<file path="config.mk">
export PLATFORM = asap7
export DESIGN_NAME = cps2_video_tx
export DESIGN_NICKNAME = d
export VERILOG_FILES = /design/src/rtl/cps2_video_tx.sv
export SDC_FILE = /design/constraint.sdc
export NUM_CORES = 1
export LEC_CHECK = 0
export BUFFER_PORTS_ARGS = -buffer_cell BUFx2_ASAP7_75t_R
export CAP_MARGIN = 25
export CORE_MARGIN = 1
export CORE_UTILIZATION = 40
export CORNER = WC
export DETAILED_ROUTE_END_ITERATION = 7
export PLACE_DENSITY_LB_ADDON = 0.2
export SLEW_MARGIN = 20
export SYNTH_ARGS = -nofsm -noshare
export SYNTH_HDL_FRONTEND = slang
export SYNTH_SLANG_ARGS = --single-unit
</file>
<file path="constraint.sdc">
# times in ps, capacitances in fF
create_clock -name PCLK_i -period 880 [get_ports PCLK_i]
set_input_delay 44 -clock PCLK_i [delete_from_list [all_inputs] [get_ports PCLK_i]]
set_output_delay 44 -clock PCLK_i [all_outputs]
set_load 1 [all_outputs]
</file>
<file path="src/rtl/cps2_video_tx.sv">
// cps2_video_tx: transmit-side CPS2 video timing generator.
// Walks a (slot, line) raster at two PCLK cycles per pixel slot, fetches the
// next slot's pixel from a one-cycle-latency source, and emits native-format
// 4-bit R/G/B/F video with active-low syncs, an active-area flag and a
// frame-start pulse. All outputs are registered.
//
// Ports:
//   PCLK_i           clock, twice the pixel rate
//   RST_i            synchronous active-high reset
//   pix_req_o        one-cycle fetch strobe for the next slot's pixel
//   req_x_o/req_y_o  coordinates of the requested pixel, held between requests
//   R_i..F_i         pixel data, valid one PCLK after pix_req_o
//   R_o..F_o         video out, zero outside the active area
//   HSYNC_o/VSYNC_o  active-low syncs
//   DE_o             active-area flag
//   frame_start_o    one-cycle pulse on the first cycle of slot (0,0)
module cps2_video_tx #(
    parameter int unsigned H_TOTAL     = 512,
    parameter int unsigned H_SYNCLEN   = 36,
    parameter int unsigned H_BACKPORCH = 62,
    parameter int unsigned H_ACTIVE    = 384,
    parameter int unsigned V_TOTAL     = 262,
    parameter int unsigned V_SYNCLEN   = 3,
    parameter int unsigned V_BACKPORCH = 22,
    parameter int unsigned V_ACTIVE    = 224
) (
    input  logic       PCLK_i,
    input  logic       RST_i,
    output logic       pix_req_o,
    output logic [8:0] req_x_o,
    output logic [8:0] req_y_o,
    input  logic [3:0] R_i,
    input  logic [3:0] G_i,
    input  logic [3:0] B_i,
    input  logic [3:0] F_i,
    output logic [3:0] R_o,
    output logic [3:0] G_o,
    output logic [3:0] B_o,
    output logic [3:0] F_o,
    output logic       HSYNC_o,
    output logic       VSYNC_o,
    output logic       DE_o,
    output logic       frame_start_o
);

    localparam logic [8:0] H_LAST     = 9'(H_TOTAL - 1);
    localparam logic [8:0] V_LAST     = 9'(V_TOTAL - 1);
    localparam logic [9:0] H_SYNC_END = 10'(H_SYNCLEN);
    localparam logic [8:0] V_SYNC_END = 9'(V_SYNCLEN);
    localparam logic [9:0] H_START    = 10'(H_SYNCLEN + H_BACKPORCH);
    localparam logic [9:0] H_END      = 10'(H_SYNCLEN + H_BACKPORCH + H_ACTIVE);
    localparam logic [8:0] V_START    = 9'(V_SYNCLEN + V_BACKPORCH);
    localparam logic [8:0] V_END      = 9'(V_SYNCLEN + V_BACKPORCH + V_ACTIVE);

    // Counters hold the slot currently shown on the outputs.
    logic [8:0] h_q, h_d;
    logic [8:0] v_q, v_d;
    logic       p_q, p_d;

    logic [9:0] h_ext, h_nxt;
    logic       v_act, de_d, req_d, hs_d, vs_d, fs_d;
    logic [8:0] req_x_d, req_y_d;

    always_comb begin
        p_d = ~p_q;
        h_d = h_q;
        v_d = v_q;
        if (p_q) begin
            if (h_q == H_LAST) begin
                h_d = 9'd0;
                v_d = (v_q == V_LAST) ? 9'd0 : v_q + 9'd1;
            end else begin
                h_d = h_q + 9'd1;
            end
        end

        // Outputs are registered from the next slot so they line up with it.
        h_ext   = {1'b0, h_d};
        h_nxt   = h_ext + 10'd1;
        v_act   = (v_d >= V_START) && (v_d < V_END);
        de_d    = (h_ext >= H_START) && (h_ext < H_END) && v_act;
        req_d   = ~p_d && (h_nxt >= H_START) && (h_nxt < H_END) && v_act;
        hs_d    = (h_ext >= H_SYNC_END);
        vs_d    = (v_d >= V_SYNC_END);
        fs_d    = ~p_d && (h_d == 9'd0) && (v_d == 9'd0);
        req_x_d = 9'(h_nxt - H_START);
        req_y_d = v_d - V_START;
    end

    always_ff @(posedge PCLK_i) begin
        if (RST_i) begin
            // Park on the last phase of the last slot so the first free edge
            // wraps cleanly into slot (0,0) phase 0.
            h_q           <= H_LAST;
            v_q           <= V_LAST;
            p_q           <= 1'b1;
            HSYNC_o       <= 1'b1;
            VSYNC_o       <= 1'b1;
            DE_o          <= 1'b0;
            frame_start_o <= 1'b0;
            pix_req_o     <= 1'b0;
            req_x_o       <= 9'd0;
            req_y_o       <= 9'd0;
            R_o           <= 4'd0;
            G_o           <= 4'd0;
            B_o           <= 4'd0;
            F_o           <= 4'd0;
        end else begin
            h_q           <= h_d;
            v_q           <= v_d;
            p_q           <= p_d;
            HSYNC_o       <= hs_d;
            VSYNC_o       <= vs_d;
            DE_o          <= de_d;
            frame_start_o <= fs_d;
            pix_req_o     <= req_d;
            if (req_d) begin
                req_x_o <= req_x_d;
                req_y_o <= req_y_d;
            end
            // Pixel data fetched in the previous slot is valid on the edge
            // that enters the new slot; hold it through the second phase.
            if (!p_d) begin
                R_o <= de_d ? R_i : 4'd0;
                G_o <= de_d ? G_i : 4'd0;
                B_o <= de_d ? B_i : 4'd0;
                F_o <= de_d ? F_i : 4'd0;
            end
        end
    end

endmodule

</file>
<file path="asap7_excerpts/config.mk">
# From asap7/config.mk (excerpt)
# The design's config.mk overrides what is set with ?=.
export DONT_USE_CELLS          = *x1p*_ASAP7* *xp*_ASAP7*
export DONT_USE_CELLS          += SDF* ICG*
export MIN_ROUTING_LAYER       ?= M2
export MIN_CLK_ROUTING_LAYER   ?= M4
export MAX_ROUTING_LAYER       ?= M7
</file>
<file path="asap7_excerpts/tech.lef">
# From asap7/lef/asap7_tech_1x_201209.lef (excerpt)
LAYER M2
  TYPE ROUTING ;
  DIRECTION HORIZONTAL ;
  WIDTH 0.018 ;
  PITCH 0.045 0.036 ;
END M2
LAYER M3
  TYPE ROUTING ;
  DIRECTION VERTICAL ;
  PITCH 0.036 ;
  WIDTH 0.018 ;
END M3
LAYER M4
  TYPE ROUTING ;
  DIRECTION HORIZONTAL ;
  PITCH 0.048 ;
  WIDTH 0.024 ;
END M4
LAYER M5
  TYPE ROUTING ;
  DIRECTION VERTICAL ;
  PITCH 0.048 ;
  WIDTH 0.024 ;
END M5
LAYER M6
  TYPE ROUTING ;
  DIRECTION HORIZONTAL ;
  PITCH 0.064 ;
  WIDTH 0.032 ;
END M6
LAYER M7
  TYPE ROUTING ;
  DIRECTION VERTICAL ;
  PITCH 0.064 ;
  WIDTH 0.032 ;
  TYPE ROUTING ;
  DIRECTION VERTICAL ;
END M7
# From asap7/lef/asap7sc7p5t_28_R_1x_220121a.lef (excerpt)
SITE asap7sc7p5t
  CLASS CORE ;
  SIZE 0.054 BY 0.270 ;
END asap7sc7p5t
</file>
<file path="asap7_excerpts/setRC.tcl">
# From asap7/setRC.tcl (excerpt)
# Resistance in kohm and capacitance in fF, per um of wire. Final timing uses extracted values instead.
set_layer_rc -layer M2 -resistance 4.62311E-02 -capacitance 1.84542E-01
set_layer_rc -layer M3 -resistance 3.63251E-02 -capacitance 1.53955E-01
set_layer_rc -layer M4 -resistance 2.03083E-02 -capacitance 1.89434E-01
set_layer_rc -layer M5 -resistance 1.93005E-02 -capacitance 1.71593E-01
set_layer_rc -layer M6 -resistance 1.18619E-02 -capacitance 1.76146E-01
set_layer_rc -layer M7 -resistance 1.25311E-02 -capacitance 1.47030E-01
set_wire_rc -signal -resistance 3.23151E-02 -capacitance 1.73323E-01
set_wire_rc -clock -resistance 5.13971E-02 -capacitance 1.44549E-01
</file>
<file path="asap7_excerpts/cells.lib">
/* Excerpt of the cell library that the flow read, with its values unchanged. Cells: for some kinds
   of gate, the type with the most instances after synthesis (run 1). Some cells of the worst setup
   path after synthesis (run 1) are included. Delay tables are given for some arcs of that path, cut
   to the rows and columns near its slews and loads. Where several tables fit an arc's edges, the
   slowest sets its delay; tables that set no delay on this path are left out. The other tables are
   samples, cut to their first index points. All files have the units and conditions of the first.
   Other cells, attributes and tables are omitted. */
/* asap7/lib/NLDM/asap7sc7p5t_AO_RVT_SS_nldm_211120.lib.gz */
library (asap7sc7p5t_AO_RVT_SS_nldm_211120) {
  delay_model : table_lookup;
  capacitive_load_unit (1,ff);
  leakage_power_unit : "1pW";
  time_unit : "1ps";
  voltage_unit : "1V";
  nom_temperature : 100;
  nom_voltage : 0.63;
  operating_conditions (PVT_0P63V_100C) {
    process : 1;
    temperature : 100;
    voltage : 0.63;
  }
  lu_table_template (delay_template_7x7_x1) {
    variable_1 : input_net_transition;
    variable_2 : total_output_net_capacitance;
  }
  cell (AO21x1_ASAP7_75t_R) {
    area : 0.08748;
    leakage_power () {
      value : 1595.57;
    }
    pin (Y) {
      direction : output;
      function : "(A1 * A2) + (B)";
    }
    pin (A1) {
      direction : input;
      capacitance : 0.514506;
      rise_capacitance : 0.514506;
      fall_capacitance : 0.50706;
    }
    pin (A2) {
      direction : input;
      capacitance : 0.528252;
      rise_capacitance : 0.528014;
      fall_capacitance : 0.528252;
    }
    pin (B) {
      direction : input;
      capacitance : 0.529141;
      rise_capacitance : 0.525341;
      fall_capacitance : 0.529141;
    }
  }
  cell (AO32x1_ASAP7_75t_R) {
    area : 0.11664;
    pin (Y) {
      direction : output;
      function : "(A1 * A2 * A3) + (B1 * B2)";
      timing () {
        related_pin : "A2";
        timing_sense : positive_unate;
        timing_type : combinational;
        when : "(A1 * A3 * B1 * !B2)";
        cell_fall (delay_template_7x7_x1) {
          index_1 ("10, 20");
          index_2 ("0.72, 1.44, 2.88");
          values ( \
            "43.2386, 48.4851, 57.1221", \
            "45.7238, 50.9727, 59.6455" \
          );
        }
      }
    }
    pin (A1) {
      direction : input;
      capacitance : 0.466978;
      rise_capacitance : 0.464106;
      fall_capacitance : 0.466978;
    }
    pin (A2) {
      direction : input;
      capacitance : 0.382854;
      rise_capacitance : 0.382854;
      fall_capacitance : 0.380172;
    }
    pin (A3) {
      direction : input;
      capacitance : 0.431154;
      rise_capacitance : 0.431154;
      fall_capacitance : 0.427334;
    }
    pin (B1) {
      direction : input;
      capacitance : 0.415392;
      rise_capacitance : 0.415392;
      fall_capacitance : 0.415157;
    }
    pin (B2) {
      direction : input;
      capacitance : 0.373094;
      rise_capacitance : 0.373094;
      fall_capacitance : 0.368904;
    }
  }
}
/* asap7/lib/NLDM/asap7sc7p5t_INVBUF_RVT_SS_nldm_220122.lib.gz */
library (asap7sc7p5t_INVBUF_RVT_SS_nldm_211120) {
  lu_table_template (delay_template_7x7_x1) {
    variable_1 : input_net_transition;
    variable_2 : total_output_net_capacitance;
  }
  cell (BUFx6f_ASAP7_75t_R) {
    area : 0.1458;
    pin (Y) {
      direction : output;
      function : "A";
      timing () {
        related_pin : "A";
        timing_sense : positive_unate;
        timing_type : combinational;
        cell_fall (delay_template_7x7_x1) {
          index_1 ("20, 40");
          index_2 ("2.88, 5.76, 11.52");
          values ( \
            "28.8082, 32.1925, 37.8381", \
            "35.6888, 39.0962, 44.7122" \
          );
        }
      }
    }
    pin (A) {
      direction : input;
      capacitance : 1.11924;
      rise_capacitance : 1.11924;
      fall_capacitance : 1.11802;
    }
  }
  cell (INVx1_ASAP7_75t_R) {
    area : 0.04374;
    leakage_power () {
      value : 707.158;
    }
    pin (Y) {
      direction : output;
      function : "!A";
    }
    pin (A) {
      direction : input;
      capacitance : 0.578766;
      rise_capacitance : 0.578766;
      fall_capacitance : 0.578112;
    }
  }
}
/* asap7/lib/NLDM/asap7sc7p5t_SEQ_RVT_SS_nldm_220123.lib */
library (asap7sc7p5t_SEQ_RVT_SS_nldm_220123) {
  power_lut_template (passive_power_template_7x1) {
    variable_1 : input_transition_time;
  }
  cell (DFFHQNx1_ASAP7_75t_R) {
    area : 0.2916;
    leakage_power () {
      value : 3148.24;
    }
    pin (QN) {
      direction : output;
      function : "IQN";
    }
    pin (CLK) {
      direction : input;
      capacitance : 0.446638;
      rise_capacitance : 0.446567;
      fall_capacitance : 0.446638;
      internal_power () {
        when : "(!D * !QN)";
        fall_power (passive_power_template_7x1) {
          index_1 ("5, 10");
          values ( \
            "0.451302, 0.449199" \
          );
        }
      }
    }
    pin (D) {
      direction : input;
      capacitance : 0.524726;
      rise_capacitance : 0.524726;
      fall_capacitance : 0.518657;
    }
    ff (IQN,IQNN) {
      clocked_on : "CLK";
      next_state : "!D";
    }
  }
}
/* asap7/lib/NLDM/asap7sc7p5t_SIMPLE_RVT_SS_nldm_211120.lib.gz */
library (asap7sc7p5t_SIMPLE_RVT_SS_nldm_211120) {
  lu_table_template (delay_template_7x7_x1) {
    variable_1 : input_net_transition;
    variable_2 : total_output_net_capacitance;
  }
  power_lut_template (power_template_7x7_x1) {
    variable_1 : input_transition_time;
    variable_2 : total_output_net_capacitance;
  }
  cell (AND3x1_ASAP7_75t_R) {
    area : 0.08748;
    pin (Y) {
      direction : output;
      function : "(A * B * C)";
      timing () {
        related_pin : "A";
        timing_sense : positive_unate;
        timing_type : combinational;
        cell_rise (delay_template_7x7_x1) {
          index_1 ("20, 40");
          index_2 ("0.72, 1.44, 2.88");
          values ( \
            "36.3848, 42.2546, 52.4902", \
            "42.2451, 48.0964, 58.3239" \
          );
        }
      }
    }
    pin (A) {
      direction : input;
      capacitance : 0.548668;
      rise_capacitance : 0.547046;
      fall_capacitance : 0.548668;
    }
    pin (B) {
      direction : input;
      capacitance : 0.511133;
      rise_capacitance : 0.511133;
      fall_capacitance : 0.501984;
    }
    pin (C) {
      direction : input;
      capacitance : 0.510343;
      rise_capacitance : 0.510343;
      fall_capacitance : 0.499426;
    }
  }
  cell (NOR2x1_ASAP7_75t_R) {
    area : 0.08748;
    leakage_power () {
      value : 1352.53;
    }
    pin (Y) {
      direction : output;
      function : "(!A * !B)";
      internal_power () {
        related_pin : "B";
        rise_power (power_template_7x7_x1) {
          index_1 ("5, 10");
          index_2 ("0.72, 1.44");
          values ( \
            "0.179063, 0.181669", \
            "0.174262, 0.177388" \
          );
        }
      }
    }
    pin (A) {
      direction : input;
      capacitance : 0.940205;
      rise_capacitance : 0.913092;
      fall_capacitance : 0.940205;
    }
    pin (B) {
      direction : input;
      capacitance : 0.955654;
      rise_capacitance : 0.955654;
      fall_capacitance : 0.953931;
    }
  }
  cell (OR3x1_ASAP7_75t_R) {
    area : 0.08748;
    pin (Y) {
      direction : output;
      function : "(A) + (B) + (C)";
      timing () {
        related_pin : "A";
        timing_sense : positive_unate;
        timing_type : combinational;
        cell_fall (delay_template_7x7_x1) {
          index_1 ("10, 20, 40");
          index_2 ("0.72, 1.44");
          values ( \
            "41.0128, 46.5391", \
            "43.2267, 48.7517", \
            "48.7704, 54.2611" \
          );
        }
      }
    }
    pin (A) {
      direction : input;
      capacitance : 0.549179;
      rise_capacitance : 0.549179;
      fall_capacitance : 0.548439;
    }
    pin (B) {
      direction : input;
      capacitance : 0.510903;
      rise_capacitance : 0.504309;
      fall_capacitance : 0.510903;
    }
    pin (C) {
      direction : input;
      capacitance : 0.511424;
      rise_capacitance : 0.50249;
      fall_capacitance : 0.511424;
    }
  }
  cell (XOR2x2_ASAP7_75t_R) {
    area : 0.16038;
    pin (Y) {
      direction : output;
      function : "(A * !B) + (!A * B)";
      timing () {
        related_pin : "B";
        timing_sense : negative_unate;
        timing_type : combinational;
        when : "A";
        cell_rise (delay_template_7x7_x1) {
          index_1 ("10, 20, 40");
          index_2 ("1.44, 2.88, 5.76, 11.52");
          values ( \
            "49.7618, 55.7399, 66.0487, 85.1053", \
            "53.2917, 59.2748, 69.5745, 88.6406", \
            "59.9333, 65.8999, 76.2168, 95.2754" \
          );
        }
      }
    }
    pin (A) {
      direction : input;
      capacitance : 0.847255;
      rise_capacitance : 0.783507;
      fall_capacitance : 0.847255;
    }
    pin (B) {
      direction : input;
      capacitance : 0.901156;
      rise_capacitance : 0.901156;
      fall_capacitance : 0.893152;
    }
  }
}
</file>
* Word-level counts from Yosys, hierarchy flattened *
Cells that the tools add are included.

cells by class
  add/subtract/negate cells = 5
  magnitude comparators = 8
  equality and inequality tests = 2
  mux-type cells = 9
  bitwise gates (word level) = 1
  reduce and logical (&&, ||, !) cells = 10

operators with widths
  cell                                                                                   count
  9-bit two-way mux                                                                      5
  9-bit by 1-bit adder with 9-bit output (second input constant)                         2
  9-bit equality test (second input constant)                                            2
  9-bit logical NOT                                                                      2
  4-bit two-way mux                                                                      4
  9-bit by 1-bit adder with 10-bit output (second input constant)                        1
  10-bit by 7-bit greater-or-equal comparator with 1-bit output (second input constant)  1
  10-bit by 9-bit less-than comparator with 1-bit output (second input constant)         1
  9-bit by 2-bit greater-or-equal comparator with 1-bit output (second input constant)   1
  9-bit by 5-bit greater-or-equal comparator with 1-bit output (second input constant)   1
  9-bit by 6-bit greater-or-equal comparator with 1-bit output (second input constant)   1
  9-bit by 7-bit greater-or-equal comparator with 1-bit output (second input constant)   1
  9-bit by 8-bit less-than comparator with 1-bit output (second input constant)          1
  9-bit less-than comparator (second input constant)                                     1
  9-bit by 5-bit subtractor with 9-bit output (second input constant)                    1
  9-bit by 7-bit subtractor with 9-bit output (second input constant)                    1
  1-bit logical AND                                                                      8
  1-bit NOT                                                                              1

word-level totals
  flip-flop bits (word level) = 58
  bits of input ports = 18
  output and inout port bits = 39
  word-level logic and storage cells = 49

* Longest topological paths before layout *
Gate-level depths: netlist (run 1).

  word-level depth = 8
  depth in mapped cells = 13
  depth with buffers taken out = 7

* Worst setup path after synthesis (run 1) *
OpenSTA, ideal clock, no wires.

  path kind = register to register
  from = reg h_q[4]
  to = reg B_o[0]
  setup time = 8.2 ps
  data arrival time = 633.3 ps
  data required time = 871.8 ps
  path slack = 238.5 ps
  stages on the path, launching flop included = 14
  path buffers = 6
  clock period less this slack = 641.5 ps
  path through = DFFHQNx1 BUFx6f OR4x1 BUFx6f OR3x1 BUFx3 XOR2x2 AND4x2 AND3x1 BUFx6f NOR3x2 BUFx6f AO32x1 BUFx3

on the way
  cells in the longest elaborated chain, start to end = 7
  elaborated cells on any way between the ends = 14
  classes of those cells = 1 x add/sub; 4 x order compare; 1 x eq/ne; 5 x mux; 3 x reduce/logical

RTL lines
  what                                                                                        RTL line  RTL
  start, declared                                                                             56        logic [8:0] h_q, h_d;
  start signal, assigned                                                                      94        h_q <= H_LAST;
  start signal, assigned                                                                      109       h_q <= h_d;
  9-bit by 1-bit adder with 9-bit output / 9-bit equality test (equally long branches)        73, 69
  9-bit two-way mux                                                                           69        if (h_q == H_LAST) begin
  9-bit two-way mux                                                                           68        if (p_q) begin
  9-bit by 7-bit greater-or-equal comparator with 1-bit output, or another cell as far along  81        de_d = (h_ext >= H_START) && (h_ext < H_END) && v_act;
  1-bit logical AND, on equally long branches                                                 81, 80
  1-bit logical AND *                                                                         81
  4-bit two-way mux *                                                                         126       B_o <= de_d ? B_i : 4'd0;
  end signal, assigned                                                                        126
  end, declared                                                                               38        output logic [3:0] B_o,

Mark *: on every way between the ends. The rest lies on a longest branch, timed or not.
A chain may end at the register's enable or synchronous reset.

* Worst setup path in the final report (run 1) *
  from = reg h_q[4]
  to = reg req_y_o[3]

on the way
  cells in the longest elaborated chain, start to end = 8
  elaborated cells on any way between the ends = 16
  classes of those cells = 3 x add/sub; 4 x order compare; 1 x eq/ne; 4 x mux; 4 x reduce/logical

RTL lines
  what                                                                                  RTL line  RTL
  9-bit by 1-bit adder with 9-bit output / 9-bit equality test (equally long branches)  73, 69
  9-bit two-way mux                                                                     69
  9-bit two-way mux                                                                     68
  9-bit by 1-bit adder with 10-bit output                                               79        h_nxt = h_ext + 10'd1;
  10-bit by 7-bit greater-or-equal comparator with 1-bit output                         82        req_d = ~p_d && (h_nxt >= H_START) && (h_nxt < H_END) && v_act;
  1-bit logical AND (3 in a row)                                                        82
  end signal, assigned                                                                  119       req_y_o <= req_y_d;
  end, declared                                                                         31        output logic [8:0] req_y_o,

Parallel ways exist; a longest one is shown, timed or not.

* The excerpt's cells in the synthesized netlist (run 1) *
instances and area
  cell type         count  area (um^2)
  DFFHQNx1          58     16.913
  INVx1             51     2.231
  NOR2x1            27     2.362
  AO21x1            22     1.925
  AO32x1            16     1.866
  OR3x1             10     0.875
  XOR2x2            9      1.443
  AND3x1            8      0.700
  BUFx6f            7      1.021
  other types (25)  148    18.021
  all cells         356    47.356

* Cell delays on the worst setup path before layout (run 1) *
OpenSTA, ideal clock, no wires.

launch
  path kind = register to register
  launch clock arrival = 0.0 ps

arcs
  cell type  timing arc  edges         input transition (ps)  load capacitance (fF)  arc delay (ps)
  DFFHQNx1   CLK to QN   rise to fall  0.0                    1.12                   71.7
  BUFx6f     A to Y      fall to fall  35.8                   4.99                   36.8
  OR4x1      D to Y      fall to fall  16.3                   1.12                   62.5
  BUFx6f     A to Y      fall to fall  27.1                   6.31                   35.2
  OR3x1      A to Y      fall to fall  18.1                   0.59                   41.8
  BUFx3      A to Y      fall to fall  18.0                   5.27                   37.4
  XOR2x2     B to Y      fall to rise  24.9                   3.16                   61.9
  AND4x2     D to Y      rise to rise  32.5                   3.27                   66.5
  AND3x1     A to Y      rise to rise  39.8                   1.12                   45.4
  BUFx6f     A to Y      rise to rise  26.0                   10.74                  37.6
  NOR3x2     B to Y      rise to fall  31.6                   3.78                   30.2
  BUFx6f     A to Y      fall to fall  37.2                   3.91                   35.9
  AO32x1     A2 to Y     fall to fall  14.6                   0.59                   43.4
  BUFx3      A to Y      fall to fall  17.4                   0.52                   27.0

at the end point
  data arrival time = 633.3 ps
  data required time = 871.8 ps
  path slack = 238.5 ps

==> out/results.ini, run 1 <==
[status]
status=finished, final reports clean

[routing]
highest_layer=M5
wirelength_um=813
drc=0
firstDrtPassIters=4
ant_nets=0
avgViaCountPerCell=6.19
vias=3028
drt-m2-wl_um=355
drt_iter0_markers=43
dr_wl_m4_um=89
wl_m3_um=349
wire_per_inst_um=1.66

[power]
power_frac_seq_pct=40.4
pwr-share-comb_pct=31.8
p_clk_share_pct=27.8
power.share.switching_pct=30.8
p_int_mw=0.123
leakage_nw=684
p_sw_mw=0.0550
p_per_area_nw_per_um2=3340
irDropWorstVdd_mv=1.16

[cts]
cts_setup_buffers=0
numCtsBuffers=9
post_cts_resized=0
insertion_delay_ps=89
clk_pin_slew_worst_paths_ps=32
clockBufferDepth=2
htreeDepth=3
cts.sinks=58
root_buffer=BUFx4
cts_tree=done

[cells_and_area]
layout-drive-gt1-share_pct=43.3
final_area_sq_um=53.4
antenna_cells=0
utilization_pct=45.6
nFillCells=604
fin_nets=422
area_delta_synth_final_pct=12.8
fin_cells=489

[sta]
whs_ps=5.09
rsz0062_at_grt=false
max_freq_mhz=1320
finalSetupViolCount=0
slew_viol_final=0
finalSetupTns_ps=0
fin_crit_sh_pct=86.0
post-route-min-period_ps=757
slew_headroom_pct=35.2
final_hold_viol_count=0
final.setup_skew_ps=6.09
tightest_slew_ps=207

[global_route]
grt_pass1_vias=2994
grt_pass1_wl_mm=1.36
grt_max_degree=25
grt-ovfl-total=0
grtUsageTotal_pct=6.34

[setup_path]
worstPathMaxFanout=19
critical_path_arrival_ps=840
criticalPathCategory=reg -> reg
startpoint_type=flop
required_ps=963
end_kind=flop

[worst_hold_path]
worstHoldPathType=in -> reg

[synth]
synth.largest_area_cell=DFFHQNx1
ys_seq_area_share_pct=35.7
synthFlopType=DFFHQNx1
synth_top_area_share_pct=35.7
yosysMostFrequentCell=DFFHQNx1
yosysUniqueCellTypes=34
synth_area_per_cell_sq_um=0.133
syn-num-nets=374
synth.top_cells.by_area=DFFHQNx1, OA31x2, NOR2x1
synthCells=356
synth_area_sq_um=47.4
ys_ff_latch=58
synthArstFlopShare_pct=0
synth_warnings=1
synth_common_cells=DFFHQNx1, INVx1, NOR2x1

[floorplanning]
core_area_sq_um=117
die_area_sq_um=166
placementRows=40
start_util_pct=40.4
die_h_um=12.9
ios=57
dieWidth_um=12.9

[placement]
dp_cells=457
placed_cell_area_sq_um=50.4
hpwl_um=589
portBuffers=56
finalWeightedCongestion=0.546

[run]
maxCapViolCount=0

-- cell usage in the layout, fill, tap and decap left out, drive strengths merged --
cell type	Yosys	layout
OAI21	5	5
OA221	1	1
OR4	8	8
NOR3	6	6
AOI21	5	5
XNOR2	10	10
NAND2	6	6
INV	51	54
AO21	22	22
AND5	1	1
OA21	11	11
AND3	8	8
NAND3	3	3
AOI211	5	5
AO32	16	16
OR3	10	10
BUF	41	91
OA22	1	1
OA31	16	16
NOR2	27	27
OR2	12	12
OR5	3	3
XOR2	9	9
OA211	3	3
AND2	15	15
DFFHQN	58	58
AND4	3	3
-- routing by layer --
layer | track usage, % | vias to the layer above
M7 | 0 | -
M4 | 3.87 | 18
M1 | - | 1278
M6 | 0 | 0
M3 | 11.1 | 131
M5 | 2.12 | 0
M2 | 14.3 | 1601
-- worst max-delay path, cell delays in order (launching register included) --
cell and delay, ps:
DFFHQNx1 117, OR4x1 110, OR3x1 92, XOR2x2 77, AND4x2 70, AND3x1 107
NOR3x2 99, OA211x2 75
-- flip-flops by register name, summed over array words and instances, names as in the netlist, 4 cells and up --
| register | cells |
|---|---|
| req_y_o | 9 |
| G_o | 4 |
| R_o | 4 |
| F_o | 4 |
| req_x_o | 9 |
| h_q | 9 |
| B_o | 4 |
| v_q | 9 |
-- power groups by stage --
| stage | sequential, mW | clock [mW] | combinational, mW |
|---|---|---|---|
| detailed placement | 0.0745 | 0 | 0.0558 |
| global route | 0.0724 | 0.0534 | 0.0595 |
| global placement | 0.0745 | 0 | 0.0559 |
| CTS | 0.0721 | 0.0509 | 0.0570 |
| floorplan | 0.0730 | 0 | 0.0549 |
| finish | 0.0721 | 0.0497 | 0.0568 |
-- stage by stage --
stage               worst slack (ps)  total power, mW
floorplan                        238            0.128
global placement                 137            0.130
detailed placement               126            0.130
CTS                              120            0.180
global route                    94.7            0.185
finish                           123            0.179
-- final cells by class --
class / count / area [sq um] / area share (%)
repair buffers: 78 / 5.70 / 10.7
inverters: 51 / 2.23 / 4.17
clock inverters: 3 / 0.219 / 0.409
well taps: 80 / 2.33 / 4.37
multi-input cells: 206 / 24.4 / 45.7
flip-flops and latches: 58 / 16.9 / 31.7
clock buffers: 13 / 1.60 / 3.00
-- final timing paths --
kind                   start         end  slack (ps)  cells after the start
hold reg to reg   req_y_o[8]  req_y_o[8]          80                      1
setup reg to reg      h_q[4]  req_y_o[3]         123                      7
hold / removal         RST_i      v_q[1]           5                      2
setup / recovery      h_q[4]  req_y_o[3]         123                      7
-- kinds of logic after synthesis --
family	synth area share (%)
and+or+nand+nor	21.6
buffers and inverters	12.7
AOI/OAI and AO/OA	23.6
DFF	35.7
xor gates and xnor gates	6.43
-- repair_timing --
item,4_1_cts,5_1_grt
endpoints found under the hold margin,16,0
hold buffers,16,0
endpoints found under the setup margin,0,0
(Power assumes the default switching activity.)
==> inputs of run 2 (changes only) <==
--- a/config.mk
+++ b/config.mk
@@ -5,13 +5,15 @@
 export SDC_FILE = /design/constraint.sdc
 export NUM_CORES = 1
 export LEC_CHECK = 0
-export BUFFER_PORTS_ARGS = -buffer_cell BUFx2_ASAP7_75t_R
 export CAP_MARGIN = 25
 export CORE_MARGIN = 1
 export CORE_UTILIZATION = 40
 export CORNER = WC
 export DETAILED_ROUTE_END_ITERATION = 7
+export DONT_BUFFER_PORTS = 1
 export PLACE_DENSITY_LB_ADDON = 0.2
+export RECOVER_POWER = 25
+export REMOVE_ABC_BUFFERS = 1
 export SLEW_MARGIN = 20
 export SYNTH_ARGS = -nofsm -noshare
 export SYNTH_HDL_FRONTEND = slang
==> run 2 against run 1 <==
Maximum frequency fell by 4.6%. Worst hold slack improved by 0.25 ps. Die area did not move. Critical path depth rose by 1. Combinational power fell by 4.9%. Sequential power rose by 1%. Clock-buffer cell count did not move. Total power fell by 2.4%. Sequential cell count did not move. Routed wire length rose by 0.49%. Sequential share of layout area rose by 2.0 points. Via count fell by 1.8%. Critical path type unchanged. Highest routed layer unchanged.
==> out/results.ini, run 2 (synthesis gave the netlist of run 1 again) <==
[sta]
fin_crit_sh_pct=90.1
whs_ps=5.34
max_freq_mhz=1260
tightest_slew_ps=199
final_hold_viol_count=0
rsz0062_at_grt=false
finalSetupViolCount=0
finalWorstSetupSlack_ps=86.9
final.setup_skew_ps=5.65
finalSetupTns_ps=0
slew_headroom_pct=37.9
post-route-min-period_ps=793
slew_viol_final=0

[status]
status=finished, final reports clean

[setup_path]
startpoint=h_q[2]
r2r_setup_slack_ps=87
required_ps=963
rr_startpoint=h_q[2]
startpoint_type=flop
critical_path_arrival_ps=876
worstPathMaxFanout=19
r2r-end=req_y_o[3]
rr_worst_depth=8
end_kind=flop
criticalPathCategory=reg -> reg

[floorplanning]
die_h_um=12.9
start_util_pct=40.4
die_area_sq_um=166
placementRows=40
ios=57
dieWidth_um=12.9
core_area_sq_um=117

[cts]
numCtsBuffers=9
clk_pin_slew_worst_paths_ps=31
htreeDepth=3
insertion_delay_ps=89
clockBufferDepth=2
root_buffer=BUFx4
cts_tree=done
cts.sinks=58

[power]
p_per_area_nw_per_um2=3470
leakage_nw=612
irDropWorstVdd_mv=1.34

[worst_hold_path]
worstHoldPathType=in -> reg
hold_path_end=req_x_o[2]
hold-path-cell-count=3
worstHoldStart=RST_i

[routing]
wirelength_um=817
firstDrtPassIters=3
drc=0
wire_per_inst_um=1.83
avgViaCountPerCell=6.65
ant_nets=0
drt_iter0_markers=69
vias=2972

[run]
maxCapViolCount=0

[cells_and_area]
fin_nets=380
antenna_cells=0
mostFrequentLayoutCells=DFFHQNx1, INVx1, BUFx2, NOR2x1, AO21x1
layout-drive-gt1-share_pct=36.8
multi_input_area_sq_um=24.4
nFillCells=566
area_delta_synth_final_pct=6.13
mostFrequentLayoutCell=DFFHQNx1
ff_latch_area_sq_um=16.9
fin_cells=447

[global_route]
grt_pass1_wl_mm=1.32
grtUsageTotal_pct=6.14
grt_pass1_vias=2763
grt_max_degree=22
grt-ovfl-total=0

[placement]
dp_cells=398
dp_slack_ps=101
portBuffers=0
finalWeightedCongestion=0.500
hpwl_um=566

==> run 2: worst max path at each step <==
stage	to	slack [ps]	cells past startpoint
final	req_y_o[3]	87	8
after global routing	req_y_o[3]	69	8
after CTS	req_y_o[3]	93	8
after detailed placement	req_y_o[3]	101	8
after global placement	req_y_o[3]	104	8
after floorplan	req_y_o[3]	87	7
==> run 2: report_power, final <==
part           total (mW)  switching (mW)  internal [mW]
registers          0.0729         0.00562         0.0672
clock network      0.0474          0.0225         0.0248
logic              0.0540          0.0262         0.0274
total               0.174          0.0544          0.119
==> run 2: through the flow <==
stage	utilization [%]	cell area, sq um	total power, mW
2_1_floorplan	-	43.6	0.122
3_3_place_gp	39.4	46.1	0.128
3_5_place_dp	39.4	46.1	0.128
4_1_cts	42.9	50.3	0.175
5_1_grt	42.9	50.3	0.180
6_report	42.9	50.3	0.174
==> run 2: timing repair <==
action                    in CTS  in global routing
setup buffers                  0                  0
resized for setup              0                  0
hold buffers                  33                  0
hold endpoints to repair      37                  0
==> run 2: layer usage <==
metal,global-route usage (%),routed length [um],up-vias
M1,-,-,1194
M2,14.1,351,1613
M3,11.4,368,132
M4,1.89,68,33
M5,2.77,29,0
M6,0,0,0
M7,0,0,-
==> run 2: area by class of cell <==
type / count / share of cell area, %
multi-input cells: 206 / 48.6
flip-flops and latches: 58 / 33.7
repair buffers: 36 / 5.22
well taps: 80 / 4.64
inverters: 51 / 4.44
clock buffers: 13 / 2.93
clock inverters: 3 / 0.493
==> run 2: worst max-delay path, cell delays in order (launching register included) <==
cell      delay [ps]
DFFHQNx1         118
OR4x1            110
OR3x1             93
XOR2x2            77
AND4x2            69
AND3x1            42
BUFx2             89
NOR3x2           102
OA211x2           77
==> inputs of run 3 (changes only) <==
--- a/config.mk
+++ b/config.mk
@@ -14,7 +14,7 @@
 export PLACE_DENSITY_LB_ADDON = 0.2
 export RECOVER_POWER = 25
 export REMOVE_ABC_BUFFERS = 1
-export SLEW_MARGIN = 20
+export SLEW_MARGIN = 0
 export SYNTH_ARGS = -nofsm -noshare
 export SYNTH_HDL_FRONTEND = slang
 export SYNTH_SLANG_ARGS = --single-unit
==> constraint.sdc (replaced) <==
# times in ps, capacitances in fF
create_clock -name PCLK_i -period 880 [get_ports PCLK_i]
set_input_delay 88 -clock PCLK_i [delete_from_list [all_inputs] [get_ports PCLK_i]]
set_output_delay 88 -clock PCLK_i [all_outputs]
set_load 1 [all_outputs]
==> run 3 against run 2 <==
Sequential share of layout area increased by 1.2 points. Die area unchanged. Global-route usage is 0.090 points lower. Sequential power about the same. Cell count fell by 5.4%. Routed wire length fell by 1.6%. First-iteration DRC count shrank 22%. Critical path type unchanged. Critical endpoint unchanged. Largest cell class unchanged.
==> out/results.ini, run 3 (synthesis gave the netlist of run 1 again) <==
[status]
status=finished, final reports clean

[routing]
avgViaCountPerCell=6.84
ant_nets=0
vias=2894
wirelength_um=804
drc=0
firstDrtPassIters=3
wire_per_inst_um=1.90
drt_iter0_markers=54

[setup_path]
path_delay_family=simple AND/OR/NAND/NOR gates
slowest_delay_ps=118
end_kind=flop
criticalPathCategory=reg -> reg
cp_num_buf_inv=1
rr_startpoint=h_q[2]
worstPathMaxFanout=19
rr_worst_depth=8
slowest_stage=DFFHQNx1
critical_path_arrival_ps=875
startpoint_type=flop
r2r-end=req_y_o[3]
path_cells=OR4x1 > OR3x1 > XOR2x2 > AND4x2 > AND3x1 > BUFx2 > NOR3x2 > OA211x2
required_ps=963
r2r_setup_slack_ps=88

[sta]
slew_viol_final=0
fin_crit_sh_pct=90.0
final_hold_viol_count=0
finalSetupViolCount=0
slew_headroom_pct=37.9
post-route-min-period_ps=792
whs_ps=7.85
max_freq_mhz=1260
rsz0062_at_grt=false
final.setup_skew_ps=5.70
tightest_slew_ps=199
finalSetupTns_ps=0

[worst_hold_path]
hold_path_end=R_o[0]
hold-path-cell-count=1
worstHoldPathType=in -> reg
worstHoldStart=R_i[0]

[floorplanning]
die_area_sq_um=166
ios=57
dieWidth_um=12.9
placementRows=40
die_h_um=12.9
core_area_sq_um=117
start_util_pct=40.4

[cts]
clk_pin_slew_worst_paths_ps=31
htreeDepth=3
cts_tree=done
insertion_delay_ps=89
cts_setup_buffers=0
numCtsBuffers=9
clockBufferDepth=2
cts.sinks=58
root_buffer=BUFx4

[power]
p_clk_share_pct=27.3
power.share.switching_pct=31.1
power_frac_seq_pct=42.0
p_per_area_nw_per_um2=3580
pwr-share-comb_pct=30.7
p_int_mw=0.119
irDropWorstVdd_mv=1.31
p_sw_mw=0.0540
leakage_nw=568

[global_route]
grt-ovfl-total=0
grt_pass1_vias=2633
grtUsageTotal_pct=6.05
grt_pass1_wl_mm=1.29
grt_max_degree=30

[placement]
dp_cells=398
hpwl_um=566
placed_cell_area_sq_um=46.1
finalWeightedCongestion=0.500
portBuffers=0

[cells_and_area]
fin_cells=423
ff_latch_area_sq_um=16.9
area_delta_synth_final_pct=2.43
multi_input_area_sq_um=24.4
final_area_sq_um=48.5
mostFrequentLayoutCells=DFFHQNx1, INVx1, NOR2x1, AO21x1
fin_nets=356
layout-drive-gt1-share_pct=32.4
nFillCells=567
mostFrequentLayoutCell=DFFHQNx1
antenna_cells=0
utilization_pct=41.4

[run]
maxCapViolCount=0

-- run 3: repair_timing --
item	CTS	global route
hold endpoints to repair	8	9
hold buffers	1	8
setup endpoints to repair	0	0
gates resized for setup	0	0
-- run 3: layer usage --
layer / routed length (um) / GRT usage (%) / vias up
M7: 0 / 0 / -
M6: 0 / 0 / 0
M5: 29 / 2.77 / 0
M4: 66 / 1.91 / 33
M3: 359 / 11.0 / 128
M2: 349 / 14.1 / 1587
M1: - / - / 1146
-- run 3: how the worst max path moves through the flow --
| stage | from | depth (start not counted) | slack, ps | to |
|---|---|---|---|---|
| after floorplan | h_q[2] | 7 | 87 | req_y_o[3] |
| after global placement | h_q[4] | 8 | 104 | req_y_o[3] |
| after detailed placement | h_q[4] | 8 | 101 | req_y_o[3] |
| after CTS | h_q[4] | 8 | 93 | req_y_o[3] |
| after global routing | h_q[2] | 8 | 69 | req_y_o[3] |
| final | h_q[2] | 8 | 88 | req_y_o[3] |
-- run 3: stage by stage --
step,worst slack [ps],total power [mW]
after floorplan,86.6,0.122
final,87.8,0.174
after global routing,69.3,0.179
after global placement,104,0.128
after CTS,93.2,0.174
after detailed placement,101,0.128
-- run 3: final cells by class --
cell class                      instances  area share (%)
Multi-Input combinational cell        206            50.4
Timing Repair Buffer                   12            1.80
Sequential cell                        58            34.9
Inverter                               51            4.60
Clock buffer                           13            3.04
Clock inverter                          3           0.511
Tap cell                               80            4.81
-- run 3: power by group through the flow --
| stage | clock network [mW] | logic (mW) | registers, mW |
|---|---|---|---|
| after floorplan | 0 | 0.0476 | 0.0747 |
| after global placement | 0 | 0.0526 | 0.0752 |
| after detailed placement | 0 | 0.0525 | 0.0753 |
| after CTS | 0.0482 | 0.0530 | 0.0729 |
| after global routing | 0.0503 | 0.0559 | 0.0733 |
| final | 0.0473 | 0.0533 | 0.0729 |
-- run 3: worst register-to-register path, stage by stage, from the launching register on --
cell	delay [ps]
DFFHQNx1	118
OR4x1	111
OR3x1	94
XOR2x2	78
AND4x2	69
AND3x1	43
BUFx2	90
NOR3x2	107
OA211x2	77
